`src/rtl/lut_scan.sv`:
```
// Serially loadable N-input truth table with single evaluation and exhaustive sweep.
// Define LUT_SCAN_ONES_EN to add the oOnes minterm counter output.
module lut_scan #(
  parameter int unsigned       N    = 4,
  parameter logic [2**N-1:0]   INIT = '0
) (
  input  logic         iClk,
  input  logic         iRstN,
  input  logic         iLoad,
  input  logic         iBit,
  input  logic [N-1:0] iX,
  input  logic         iEval,
  input  logic         iStart,
  output logic         oY,
  output logic         oValid,
  output logic [N-1:0] oIdx,
  output logic         oBusy,
  output logic         oDone
`ifdef LUT_SCAN_ONES_EN
  ,
  output logic [N:0]   oOnes
`endif
);

  localparam int unsigned Size = 2**N;

  typedef enum logic [1:0] {StIdle, StScan, StDone} state_e;

  state_e            state_q, state_d;
  logic [Size-1:0]   lut_q, lut_d;
  logic [N-1:0]      idx_q, idx_d;
  logic              y_q, y_d;
  logic [N-1:0]      yidx_q, yidx_d;
  logic              valid_q, valid_d;
  logic              done_q, done_d;
`ifdef LUT_SCAN_ONES_EN
  logic [N:0]        ones_q, ones_d;
`endif

  always_comb begin
    state_d = state_q;
    lut_d   = lut_q;
    idx_d   = idx_q;
    y_d     = y_q;
    yidx_d  = yidx_q;
    valid_d = 1'b0;
    done_d  = 1'b0;
`ifdef LUT_SCAN_ONES_EN
    ones_d  = ones_q;
`endif
    unique case (state_q)
      StIdle: begin
        // Load beats start beats eval; losers are dropped, not queued.
        if (iLoad) begin
          lut_d = {iBit, lut_q[Size-1:1]};
        end else if (iStart) begin
          state_d = StScan;
          idx_d   = '0;
`ifdef LUT_SCAN_ONES_EN
          ones_d  = '0;
`endif
        end else if (iEval) begin
          y_d     = lut_q[iX];
          yidx_d  = iX;
          valid_d = 1'b1;
        end
      end
      StScan: begin
        y_d     = lut_q[idx_q];
        yidx_d  = idx_q;
        valid_d = 1'b1;
        idx_d   = idx_q + 1'b1;
`ifdef LUT_SCAN_ONES_EN
        if (lut_q[idx_q]) ones_d = ones_q + 1'b1;
`endif
        if (&idx_q) state_d = StDone;
      end
      StDone: begin
        done_d  = 1'b1;
        state_d = StIdle;
      end
      default: state_d = StIdle;
    endcase
  end

  always_ff @(posedge iClk) begin
    if (!iRstN) begin
      state_q <= StIdle;
      lut_q   <= INIT;
      idx_q   <= '0;
      y_q     <= 1'b0;
      yidx_q  <= '0;
      valid_q <= 1'b0;
      done_q  <= 1'b0;
`ifdef LUT_SCAN_ONES_EN
      ones_q  <= '0;
`endif
    end else begin
      state_q <= state_d;
      lut_q   <= lut_d;
      idx_q   <= idx_d;
      y_q     <= y_d;
      yidx_q  <= yidx_d;
      valid_q <= valid_d;
      done_q  <= done_d;
`ifdef LUT_SCAN_ONES_EN
      ones_q  <= ones_d;
`endif
    end
  end

  assign oY     = y_q;
  assign oValid = valid_q;
  assign oIdx   = yidx_q;
  assign oBusy  = (state_q != StIdle);
  assign oDone  = done_q;
`ifdef LUT_SCAN_ONES_EN
  assign oOnes  = ones_q;
`endif

endmodule

```
`config.mk`:
```
export PLATFORM = ihp-sg13g2
export DESIGN_NAME = lut_scan
export DESIGN_NICKNAME = d
export VERILOG_FILES = /design/src/rtl/lut_scan.sv
export SDC_FILE = /design/constraint.sdc
export NUM_CORES = 1
export LEC_CHECK = 0
export ABC_AREA = 1
export BUFFER_PORTS_ARGS = -buffer_cell sg13g2_buf_2
export CORE_MARGIN = 22
export CORE_UTILIZATION = 54
export CTS_BUF_LIST = sg13g2_buf_4 sg13g2_buf_8
export CTS_CLUSTER_DIAMETER = 60
export DETAILED_ROUTE_END_ITERATION = 8
export MAX_ROUTING_LAYER = Metal4
export PLACE_DENSITY = 0.79
export SYNTH_ARGS = -nofsm -noshare
export SYNTH_HDL_FRONTEND = slang
export SYNTH_SLANG_ARGS = --single-unit
```
`constraint.sdc`:
```
create_clock -name iClk -period 0.8 [get_ports iClk]
set_input_delay 0.2 -clock iClk [delete_from_list [all_inputs] [get_ports iClk]]
set_output_delay 0.2 -clock iClk [all_outputs]
set_load 0.02 [all_outputs]
```
Word level (Yosys, flattened, before mapping)
Cells that the tools add are included.
- flip-flop bits (word level): 29
- latch bits: 0
- memory bits (writable): 0
- memory bits (read-only): 0
- input bits: 10
- output and inout bits: 8
- logic and storage cells: 49
- memories: 0
- $add $sub $neg: 1
- multipliers: 0
- divide/modulo/power cells: 0
- $lt $le $gt $ge: 2
- eq/ne operators: 7
- shift operators: 0
- muxes and demuxes: 24
- bitwise logic cells: 0
- reduce and logical (&&, ||, !) cells: 8
- operators by type and width (cell ; count):
    4-bit 2-to-1 mux ; 5
    4-bit case mux with 2 select lines ; 2
    4-bit by 5-bit less-than comparator with 1-bit output (second input constant) ; 2
    2-bit != test (second input constant) ; 5
    1-bit 2-to-1 mux ; 9
    1-bit binary-select mux with 4-bit select ; 2
    4-bit AND reduction ; 2
    2-bit 2-to-1 mux ; 3
    3-bit AND reduction ; 2
    4-bit by 1-bit adder with 4-bit output (second input constant) ; 1
    1-bit case mux with 2 select lines ; 2
    2-bit case mux with 2 select lines ; 1
    2-bit nonzero test ; 2
    2-bit by 1-bit equality test with 1-bit output (second input constant) ; 1
    2-bit equality test (second input constant) ; 1
    2-bit logical NOT ; 1
    2-bit AND reduction ; 1

Longest topological paths before layout
Gate-level depths: netlist of the first run.
- depth after elaboration: 6
- mapped depth: 10

Least setup slack after synthesis of the first run
OpenSTA, ideal clock, no wires.
- path type: register to register
- from: register idx_q[2]
- to: register y_q (netlist: oY)
- arrival time: 0.730 ns
- data required time: 0.675 ns
- setup slack: -0.056 ns
- stages on the path, launching flop included: 10
- path buffers: 1
- cell sequence: dfrbpq_1 buf_2 nand2_1 o21ai_1 nor2_1 nor2_1 nand3_1 nand3_1 nand2_2 a21oi_2
- cells in the longest elaborated chain, start to end: 3
- ends and longest elaborated chain (what ; RTL line ; source):
    start: declaration ; 31 ; logic [N-1:0] idx_q, idx_d;
    start signal: assignment ; 101 ; idx_q <= idx_d;
    1-bit binary-select mux with 4-bit select ; 69 ; y_d = lut_q[idx_q];
    1-bit 2-to-1 mux (not written as such) ; 69 ;
    1-bit case mux with 2 select lines ; 51 ; unique case (state_q)
    end signal: assignment ; 102 ; y_q <= y_d;
    end: declaration ; 32 ; logic y_q, y_d;
Every way passes these cells. The select of a mux whose other input is x is not followed.
A chain may end at the register's enable or synchronous reset.

Worst setup path after layout of the first run
- from: register state_q[0]
- to: register yidx_q[2] (netlist: oIdx[2])
- cells in the longest elaborated chain, start to end: 3
- elaborated cells on any way between the ends: 8
- ends and longest elaborated chain (what ; RTL line ; source):
    start: declaration ; 29 ; state_e state_q, state_d;
    start signal: assignment ; 88 ; state_q <= StIdle;
    start signal: assignment ; 99 ; state_q <= state_d;
    2-bit logical NOT or 2-bit by 1-bit equality test with 1-bit output (tied branches) ; 51 ;
    2-bit != test (no source line) or 2-bit nonzero test (tied branches) ; -- ;
    4-bit AND reduction (no source line) ; -- ;
    end signal: assignment ; 103 ; yidx_q <= yidx_d;
    end: declaration ; 33 ; logic [N-1:0] yidx_q, yidx_d;
Parallel ways exist; a longest one is shown, timed or not.

==> results.toml, run 1 <==
[status]
status = "finished, violations left"
violations = "negative setup slack"

[clock_tree]
htreeDepth = 3
cts-root-buf = "buf_4"
numCtsBuffers = 9
clk_path_buf_depth = 2
clock_latency_ns = 0.23
path_clk_slew_ns = 0.04
cts_tree = "done"
cts_sinks = 29

[synthesis]
synth_simple_gate_area_share_pct = 24.8
synth_xor_area_share_pct = 0
seq_area_frac_synth_pct = 48.6
synthTopCellsByArea = "dfrbpq_1, nand2_1, a21oi_1"
synth_top_area_cell = "dfrbpq_1"
syn_avg_cell_area_um2 = 13.5
ys_ff_latch = 29
synth.distinct_cells = 22
synth_mux_area_share_pct = 0
yosysTopAreaCellShare_pct = 48.6
synth_area_um2 = 2920
synth_compound_area_share_pct = 18.3
yosysWarnings = 1
synthCells = 216
synthTopCellsByCount = "nand2_1, a21oi_1, dfrbpq_1, inv_1, o21ai_1"
yosysMostFrequentCell = "nand2_1"
synth_top_flop_cell = "dfrbpq_1"
synth_comb_area_leader = "simple AND/OR/NAND/NOR gates"

[power_and_ir_drop]
power_frac_seq_pct = 59.9
p_clk_share_pct = 23.1
max-vdd-ir-drop_mv = 9.97
net-switching-power_uw = 778
combPwrFrac_pct = 17.0
total_power_uw = 3600
swShare_pct = 21.6
power_leakage_uw = 0.0937
powerDensity_nw_per_um2 = 852
intPower_uw = 2830

[final_layout]
stdcell_area_um2 = 4230
regArea_um2 = 1430
diodes = 0
nNetsFinal = 350
area_growth_pct = 44.6
multiInputGateArea_um2 = 1340
n_fill_cell = 234
stdcell_count = 345
drive_gt1_share_pct = 23.2

[sta]
fin_crit_ns = 0.978
drv_fanout = 0
max_freq_mhz = 1020
rsz0062_at_grt = "yes"
setup_viol = 29
finalCritPeriodShare_pct = 122
maxSlewHeadroom_pct = 92.2
worst_clock_skew_ns = 0.00979
fin_ws_ns = -0.178
tightest_slew_ns = 0.196
slew_violations = 0
hold_viol = 0

[worst_hold_path]
hold_path_class = "input pin to flip-flop"

[die]
rows = 19
nWellTaps = 0
die_x_um = 118
fp.dieArea_um2 = 13800
start_util_pct = 55.5
core_area_um2 = 5270
pin_count = 18
die_h_um = 118

[place]
gp_congestion = 0.594
dp_cells = 319
numPortBuffers = 17
dp_hpwl_mm = 4.65
place_ws_ns = -0.203
dpl_cell_area_um2 = 3770

[drt]
wirelength_mm = 6.52
drcViolationCount = 0
vias_per_cell = 5.10
first_pass_iters = 4
ant_nets = 0
drt-metal2-wl_mm = 3.72
top_layer = "Metal4"
avgRoutedWirePerCell_um = 18.9
wl_metal4_um = 384
routed-wl-metal3_mm = 2.42
vias = 1760
drt_iter0_markers = 157

[worst_setup_path]
worstSetupPathType = "flip-flop to flip-flop"
startpoint_type = "flip-flop"
critPathMaxFanout = 5
cp-end-kind = "flip-flop"
cp.required_ns = 0.90
crit_arrival_ns = 1.08

[global_routing]
grt_max_degree = 9
antenna_found_initial = 0
gr-total-overflow = 0
grt_pass1_vias = 1730
grtUsageTotal_pct = 9.26
grt_pass1_wl_mm = 9.96

[job]
maxCapViolations = 0
[cell usage in the layout, fill, tap and decap left out, types with 10 or more instances in the layout]
cell type   n
a21oi_1    25
nand2_2    11
nor2_1     10
nand3_1    17
buf_4      12
tiehi      29
o21ai_1    25
buf_2      26
dfrbpq_1   25
inv_1      32
buf_1      55
nand2_1    39
[layer usage]
metal	GRT usage, %	up-vias
Metal1	-	947
Metal4	0.415	0
Metal3	8.84	68
Metal2	18.7	745
Metal5	-	-
[stage by stage]
stage          setup TNS, ns  util (%)  hold slack (ns)
3_5_place_dp           -2.54      71.6            0.274
4_1_cts                -2.88      77.2            0.181
6_report               -3.87      80.2            0.190
3_3_place_gp           -2.02      71.6            0.275
5_1_grt                -5.29      80.2            0.172
2_1_floorplan        -0.0519         -            0.259
[sequential cells by signal (all words and copies together) (netlist names)]
signal / flops
idx_q: 4
lut_q: 16
oDone: 1
oIdx: 4
oValid: 1
oY: 1
state_q: 2
[final timing paths]
kind,slack [ns],startpoint,cells past startpoint,endpoint
worst min register to register,0.31,oIdx[0],2,oIdx[0]
worst max-delay path,-0.18,state_q[0],8,oIdx[2]
worst min-delay path,0.19,iRstN,3,lut_q[6]
worst max register to register,-0.18,state_q[0],8,oIdx[2]
[critical path: stages, from the launching register on]
cell      delay, ns
dfrbpq_2       0.19
nor2_2         0.07
buf_1          0.08
nand4_1        0.11
buf_2          0.12
nand2_2        0.07
buf_2          0.10
o21ai_1        0.06
a21oi_1        0.08
[cells by family after synthesis]
family,count (synthesis)
buffers and inverters,38
AND/OR/NAND/NOR,90
flip-flops,29
other,1
AO/OA/AOI/OAI,58
[repair_timing]
action / 4_1_cts / 5_1_grt
setup buffers: 7 / 3
setup endpoints to repair: 29 / 29
pin swaps: 14 / 13
hold buffers: 0 / 0
resized for setup: 23 / 20
[power groups by stage]
| stage | registers [µW] | logic [µW] | clock network (µW) |
|---|---|---|---|
| after global routing | 2160 | 673 | 913 |
| after floorplan | 2180 | 260 | 0 |
| after global placement | 2170 | 473 | 0 |
| after detailed placement | 2180 | 487 | 0 |
| after CTS | 2160 | 537 | 847 |
| final | 2160 | 613 | 834 |
[cell type report]
class | instances | share of cell area, %
clock buffer | 9 | 3.09
clock inverter | 7 | 0.901
inverter | 31 | 4.68
multi-input combinational | 148 | 31.6
sequential | 29 | 33.8
tie | 29 | 4.98
timing repair buffer | 92 | 21.0
Power figures use the tool's default switching activity.
==> run 2: changes to the inputs <==
--- a/config.mk
+++ b/config.mk
@@ -7,13 +7,15 @@
 export LEC_CHECK = 0
 export ABC_AREA = 1
 export BUFFER_PORTS_ARGS = -buffer_cell sg13g2_buf_2
+export CELL_PAD_IN_SITES_DETAIL_PLACEMENT = 0
+export CELL_PAD_IN_SITES_GLOBAL_PLACEMENT = 1
 export CORE_MARGIN = 22
-export CORE_UTILIZATION = 54
+export CORE_UTILIZATION = 42
 export CTS_BUF_LIST = sg13g2_buf_4 sg13g2_buf_8
 export CTS_CLUSTER_DIAMETER = 60
 export DETAILED_ROUTE_END_ITERATION = 8
 export MAX_ROUTING_LAYER = Metal4
-export PLACE_DENSITY = 0.79
+export PLACE_DENSITY_LB_ADDON = 0.1
 export SYNTH_ARGS = -nofsm -noshare
 export SYNTH_HDL_FRONTEND = slang
 export SYNTH_SLANG_ARGS = --single-unit
==> run 2 against run 1 <==
Against the previous run: the flow still finishes with violations (negative setup slack); cell area increased by 0.26%; via count down 3.0%; register-to-register slack gained 0.02 ns; critical endpoint is now oY; largest cell class unchanged; largest power group unchanged.
==> results.toml, run 2 (synthesis results as in run 1) <==
[clock_tree]
path_clk_slew_ns = 0.04
cts_sinks = 29
cts_tree = "done"
htreeDepth = 3
clk_path_buf_depth = 2
cts_hold_buffers = 0
cts-root-buf = "buf_4"
numCtsBuffers = 9
clock_latency_ns = 0.22

[worst_setup_path]
startpoint_type = "flip-flop"
critPathMaxFanout = 4
crit_arrival_ns = 1.06
worstSetupPathType = "flip-flop to flip-flop"
cp.required_ns = 0.90
cp-end-kind = "flip-flop"

[final_layout]
final_common_cell = "buf_1"
diodes = 0
area_growth_pct = 45.0
largest-register = "lut_q"
nNetsFinal = 351
drive_gt1_share_pct = 23.4
mostFrequentLayoutCells = "buf_1, nand2_1, inv_1, tiehi"
largest_register_ffs = 16

[place]
place_ws_ns = -0.207
gp_congestion = 0.595
numPortBuffers = 17
dp_hpwl_mm = 4.85

[sta]
fin_crit_ns = 0.960
finalCritPeriodShare_pct = 120
hold_ws_ns = 0.185
max_freq_mhz = 1040
rsz0062_at_grt = "yes"
hold_viol = 0
fin_ws_ns = -0.160
worst_clock_skew_ns = 0.00469
maxSlewHeadroom_pct = 92.4
slew_violations = 0
setup_viol = 28
tightest_slew_ns = 0.190
drv_fanout = 0

[drt]
avgRoutedWirePerCell_um = 18.9
first_pass_iters = 4
wirelength_mm = 6.46
drt_iter0_markers = 125
drcViolationCount = 0
ant_nets = 0
vias_per_cell = 4.99
vias = 1708

[die]
pin_count = 18
start_util_pct = 44.4
die_h_um = 127
fp.dieArea_um2 = 16200
nWellTaps = 0
core_area_um2 = 6590
rows = 21
die_x_um = 127

[global_routing]
grt_busiest_layer = "Metal2"
antenna_found_initial = 0
gr-total-overflow = 0
grtUsagemetal2_pct = 16.0
metal4_usage_pct = 0
grtUsageTotal_pct = 8.30
grt_max_degree = 9
grt_util_metal3_pct = 8.77
grt_pass1_vias = 1745
grt_pass1_wl_mm = 10.5

[power_and_ir_drop]
power_leakage_uw = 0.164
max-vdd-ir-drop_mv = 8.28
powerDensity_nw_per_um2 = 839

[job]
maxCapViolations = 0

[worst_hold_path]
hold_path_class = "input pin to flip-flop"

[status]
status = "finished, violations left"
violations = "negative setup slack"
## run 2: cell count changes in the layout (fill, tap and decap cells not counted), sizes merged
cell and delta:
buf +1, inv -4
## run 2: what timing repair did
| action | 4_1_cts | 5_1_grt |
|---|---|---|
| gates resized for setup | 24 | 16 |
| cloned | 0 | 0 |
| setup buffers | 7 | 5 |
| pin swaps | 11 | 16 |
| endpoints found under the setup margin | 29 | 29 |
## run 2: final cells by class
type	count	area (µm²)
Clock inverter	3	16.3
Tie cell	29	210
Fill cell	388	2350
Sequential cell	29	1430
Timing Repair Buffer	93	927
Inverter	31	189
Multi-Input combinational cell	148	1340
Clock buffer	9	131
## run 2: stage by stage
| stage | util (%) | std cells | power [µW] | TNS (ns) | instance area [µm²] |
|---|---|---|---|---|---|
| finish | 64.3 | 342 | 3560 | -2.47 | 4240 |
| global route | 64.3 | 342 | 3710 | -4.14 | 4240 |
| CTS | 62.3 | 337 | 3530 | -1.46 | 4110 |
| detailed placement | 57.9 | 319 | 2690 | -2.34 | 3820 |
| global placement | 57.9 | 319 | 2690 | -2.07 | 3820 |
| floorplan | - | 244 | 2440 | -0.0519 | 3150 |
## run 2: where the power goes
| group | internal, µW | switching [µW] |
|---|---|---|
| combinational | 292 | 317 |
| sequential | 2110 | 51.5 |
| clock | 422 | 368 |
## run 2: per-layer routing
layer | wire [µm] | vias to the layer above
Metal1 | - | 949
Metal5 | 0 | -
Metal2 | 3690 | 729
Metal4 | 182 | 0
Metal3 | 2590 | 30
## run 2: critical path, stage by stage (launching register included)
cell and delay (ns):
dfrbpq_2 0.21, buf_8 0.09, o21ai_1 0.11, nor2_1 0.05, nor2_1 0.08, nand3_1 0.11
nand3_1 0.07, nand2_2 0.05, a21oi_2 0.06
## run 2: final timing paths
| kind | start | end | slack (ns) | cells past startpoint |
|---|---|---|---|---|
| max reg2reg | idx_q[2] | oY | -0.16 | 8 |
| max | idx_q[2] | oY | -0.16 | 8 |
| min | iBit | lut_q[15] | 0.18 | 3 |
| min reg2reg | lut_q[0] | lut_q[0] | 0.30 | 2 |
==> run 3: changes to the inputs <==
--- a/config.mk
+++ b/config.mk
@@ -13,9 +13,12 @@
 export CORE_UTILIZATION = 42
 export CTS_BUF_LIST = sg13g2_buf_4 sg13g2_buf_8
 export CTS_CLUSTER_DIAMETER = 60
+export CTS_CLUSTER_SIZE = 6
 export DETAILED_ROUTE_END_ITERATION = 8
+export GPL_ROUTABILITY_DRIVEN = 0
 export MAX_ROUTING_LAYER = Metal4
 export PLACE_DENSITY_LB_ADDON = 0.1
+export RECOVER_POWER = 25
 export SYNTH_ARGS = -nofsm -noshare
 export SYNTH_HDL_FRONTEND = slang
 export SYNTH_SLANG_ARGS = --single-unit
==> run 3 against run 2 <==
Against the previous run: the run still ends with negative setup slack unresolved; cell area is essentially flat; worst setup slack is the same; flip-flop and latch count is the same; non-clock buffer count is the same; sequential power is essentially flat; combinational power is essentially flat; final cell count is the same; fmax is the same; critical path type unchanged.
==> results.toml, run 3 (synthesis results as in run 1) <==
[status]
status = "finished, violations left"
violations = "negative setup slack"

[global_routing]
grt_max_degree = 9
antenna_found_initial = 0
grt_pass1_wl_mm = 10.5
gr-total-overflow = 0
grt_pass1_vias = 1745
grtUsageTotal_pct = 8.30

[clock_tree]
cts-root-buf = "buf_4"
cts_tree = "done"
clock_latency_ns = 0.22
cts_sinks = 29
htreeDepth = 3
cts_hold_buffers = 0
numCtsBuffers = 9
path_clk_slew_ns = 0.04
clk_path_buf_depth = 2

[die]
die_h_um = 127
start_util_pct = 44.4
pin_count = 18
nWellTaps = 0
fp.dieArea_um2 = 16200
rows = 21
core_area_um2 = 6590
die_x_um = 127

[worst_setup_path]
critPathLaunch = "idx_q[2]"
cp-end-kind = "flip-flop"
worstSetupPathType = "flip-flop to flip-flop"
crit_arrival_ns = 1.06
startpoint_type = "flip-flop"
r2r-start = "idx_q[2]"
cp.required_ns = 0.90
critPathMaxFanout = 4

[worst_hold_path]
worstHoldStart = "iBit"
hold_path_class = "input pin to flip-flop"

[sta]
max_freq_mhz = 1040
maxSlewHeadroom_pct = 92.4
fin_crit_ns = 0.960
tns_ns = -2.47
worst_clock_skew_ns = 0.00472
fin_ws_ns = -0.160
hold_viol = 0
tightest_slew_ns = 0.190
slew_violations = 0
setup_viol = 28
rsz0062_at_grt = "yes"
finalCritPeriodShare_pct = 120
drv_fanout = 0

[drt]
avgRoutedWirePerCell_um = 18.9
first_pass_iters = 4
drt_iter0_markers = 125
drcViolationCount = 0
ant_nets = 0
vias_per_cell = 5.00
vias = 1709
wirelength_mm = 6.46

[final_layout]
diodes = 0
largest_register_ffs = 16
mostFrequentLayoutCells = "buf_1, nand2_1, inv_1, tiehi"
drive_gt1_share_pct = 23.1
largest-register = "lut_q"
final_common_cell = "buf_1"
stdcell_count = 342
nNetsFinal = 351
area_growth_pct = 44.9

[place]
numPortBuffers = 17
dp_hpwl_mm = 4.85
dp_cells = 319

[job]
maxCapViolations = 0

[power_and_ir_drop]
power_leakage_uw = 0.164
max-vdd-ir-drop_mv = 8.28
powerDensity_nw_per_um2 = 839
[run 3: cell types whose count changed in the layout (fill, tap and decap cells not counted)]
cell | previous run | this run
buf_1 | 57 | 58
buf_2 | 24 | 23
[run 3: critical path, stage by stage (launching register included)]
cell,delay [ns]
dfrbpq_2,0.21
buf_8,0.09
o21ai_1,0.11
nor2_1,0.05
nor2_1,0.08
nand3_1,0.11
nand3_1,0.07
nand2_2,0.05
a21oi_2,0.06
[run 3: power breakdown]
part | total, µW | internal [µW] | switching [µW]
Clock | 790 | 422 | 368
Combinational | 609 | 292 | 317
Sequential | 2160 | 2110 | 51.5
Total | 3560 | 2820 | 736
[run 3: area by class of cell]
type / count / area [µm²]
sequential: 29 / 1430
fill: 389 / 2350
tie: 29 / 210
clock buffer: 9 / 131
multi-input combinational: 148 / 1340
timing repair buffer: 93 / 925
inverter: 31 / 189
clock inverter: 3 / 16.3
[run 3: metrics by stage]
| step | utilization, % | total power, µW | setup slack, ns | hold slack (ns) | instance area (µm²) |
|---|---|---|---|---|---|
| floorplan | - | 2440 | -0.0440 | 0.259 | 3150 |
| global placement | 57.9 | 2690 | -0.182 | 0.266 | 3820 |
| global route | 64.3 | 3710 | -0.209 | 0.165 | 4240 |
| finish | 64.3 | 3560 | -0.160 | 0.185 | 4240 |
| detailed placement | 57.9 | 2690 | -0.207 | 0.269 | 3820 |
| CTS | 62.3 | 3530 | -0.115 | 0.175 | 4110 |
[run 3: final timing paths]
path         cells after the start         to  slack [ns]
max                              8         oY       -0.16
min reg2reg                      2   lut_q[0]        0.30
min                              3  lut_q[15]        0.18
max reg2reg                      8         oY       -0.16
[run 3: what timing repair did]
action / CTS / global route
setup buffers: 7 / 5
resized for setup: 24 / 16
setup endpoints to repair: 29 / 29
pin swaps: 11 / 16
[run 3: metal layers]
layer   global-route usage, %  share of wire, %  up-vias  routed length (µm)
Metal5                      -                 0        -                   0
Metal4                      0               2.8        0                 182
Metal3                   8.77                40       30                2590
Metal2                   16.0                57      730                3680
Metal1                      -                 -      949                   -
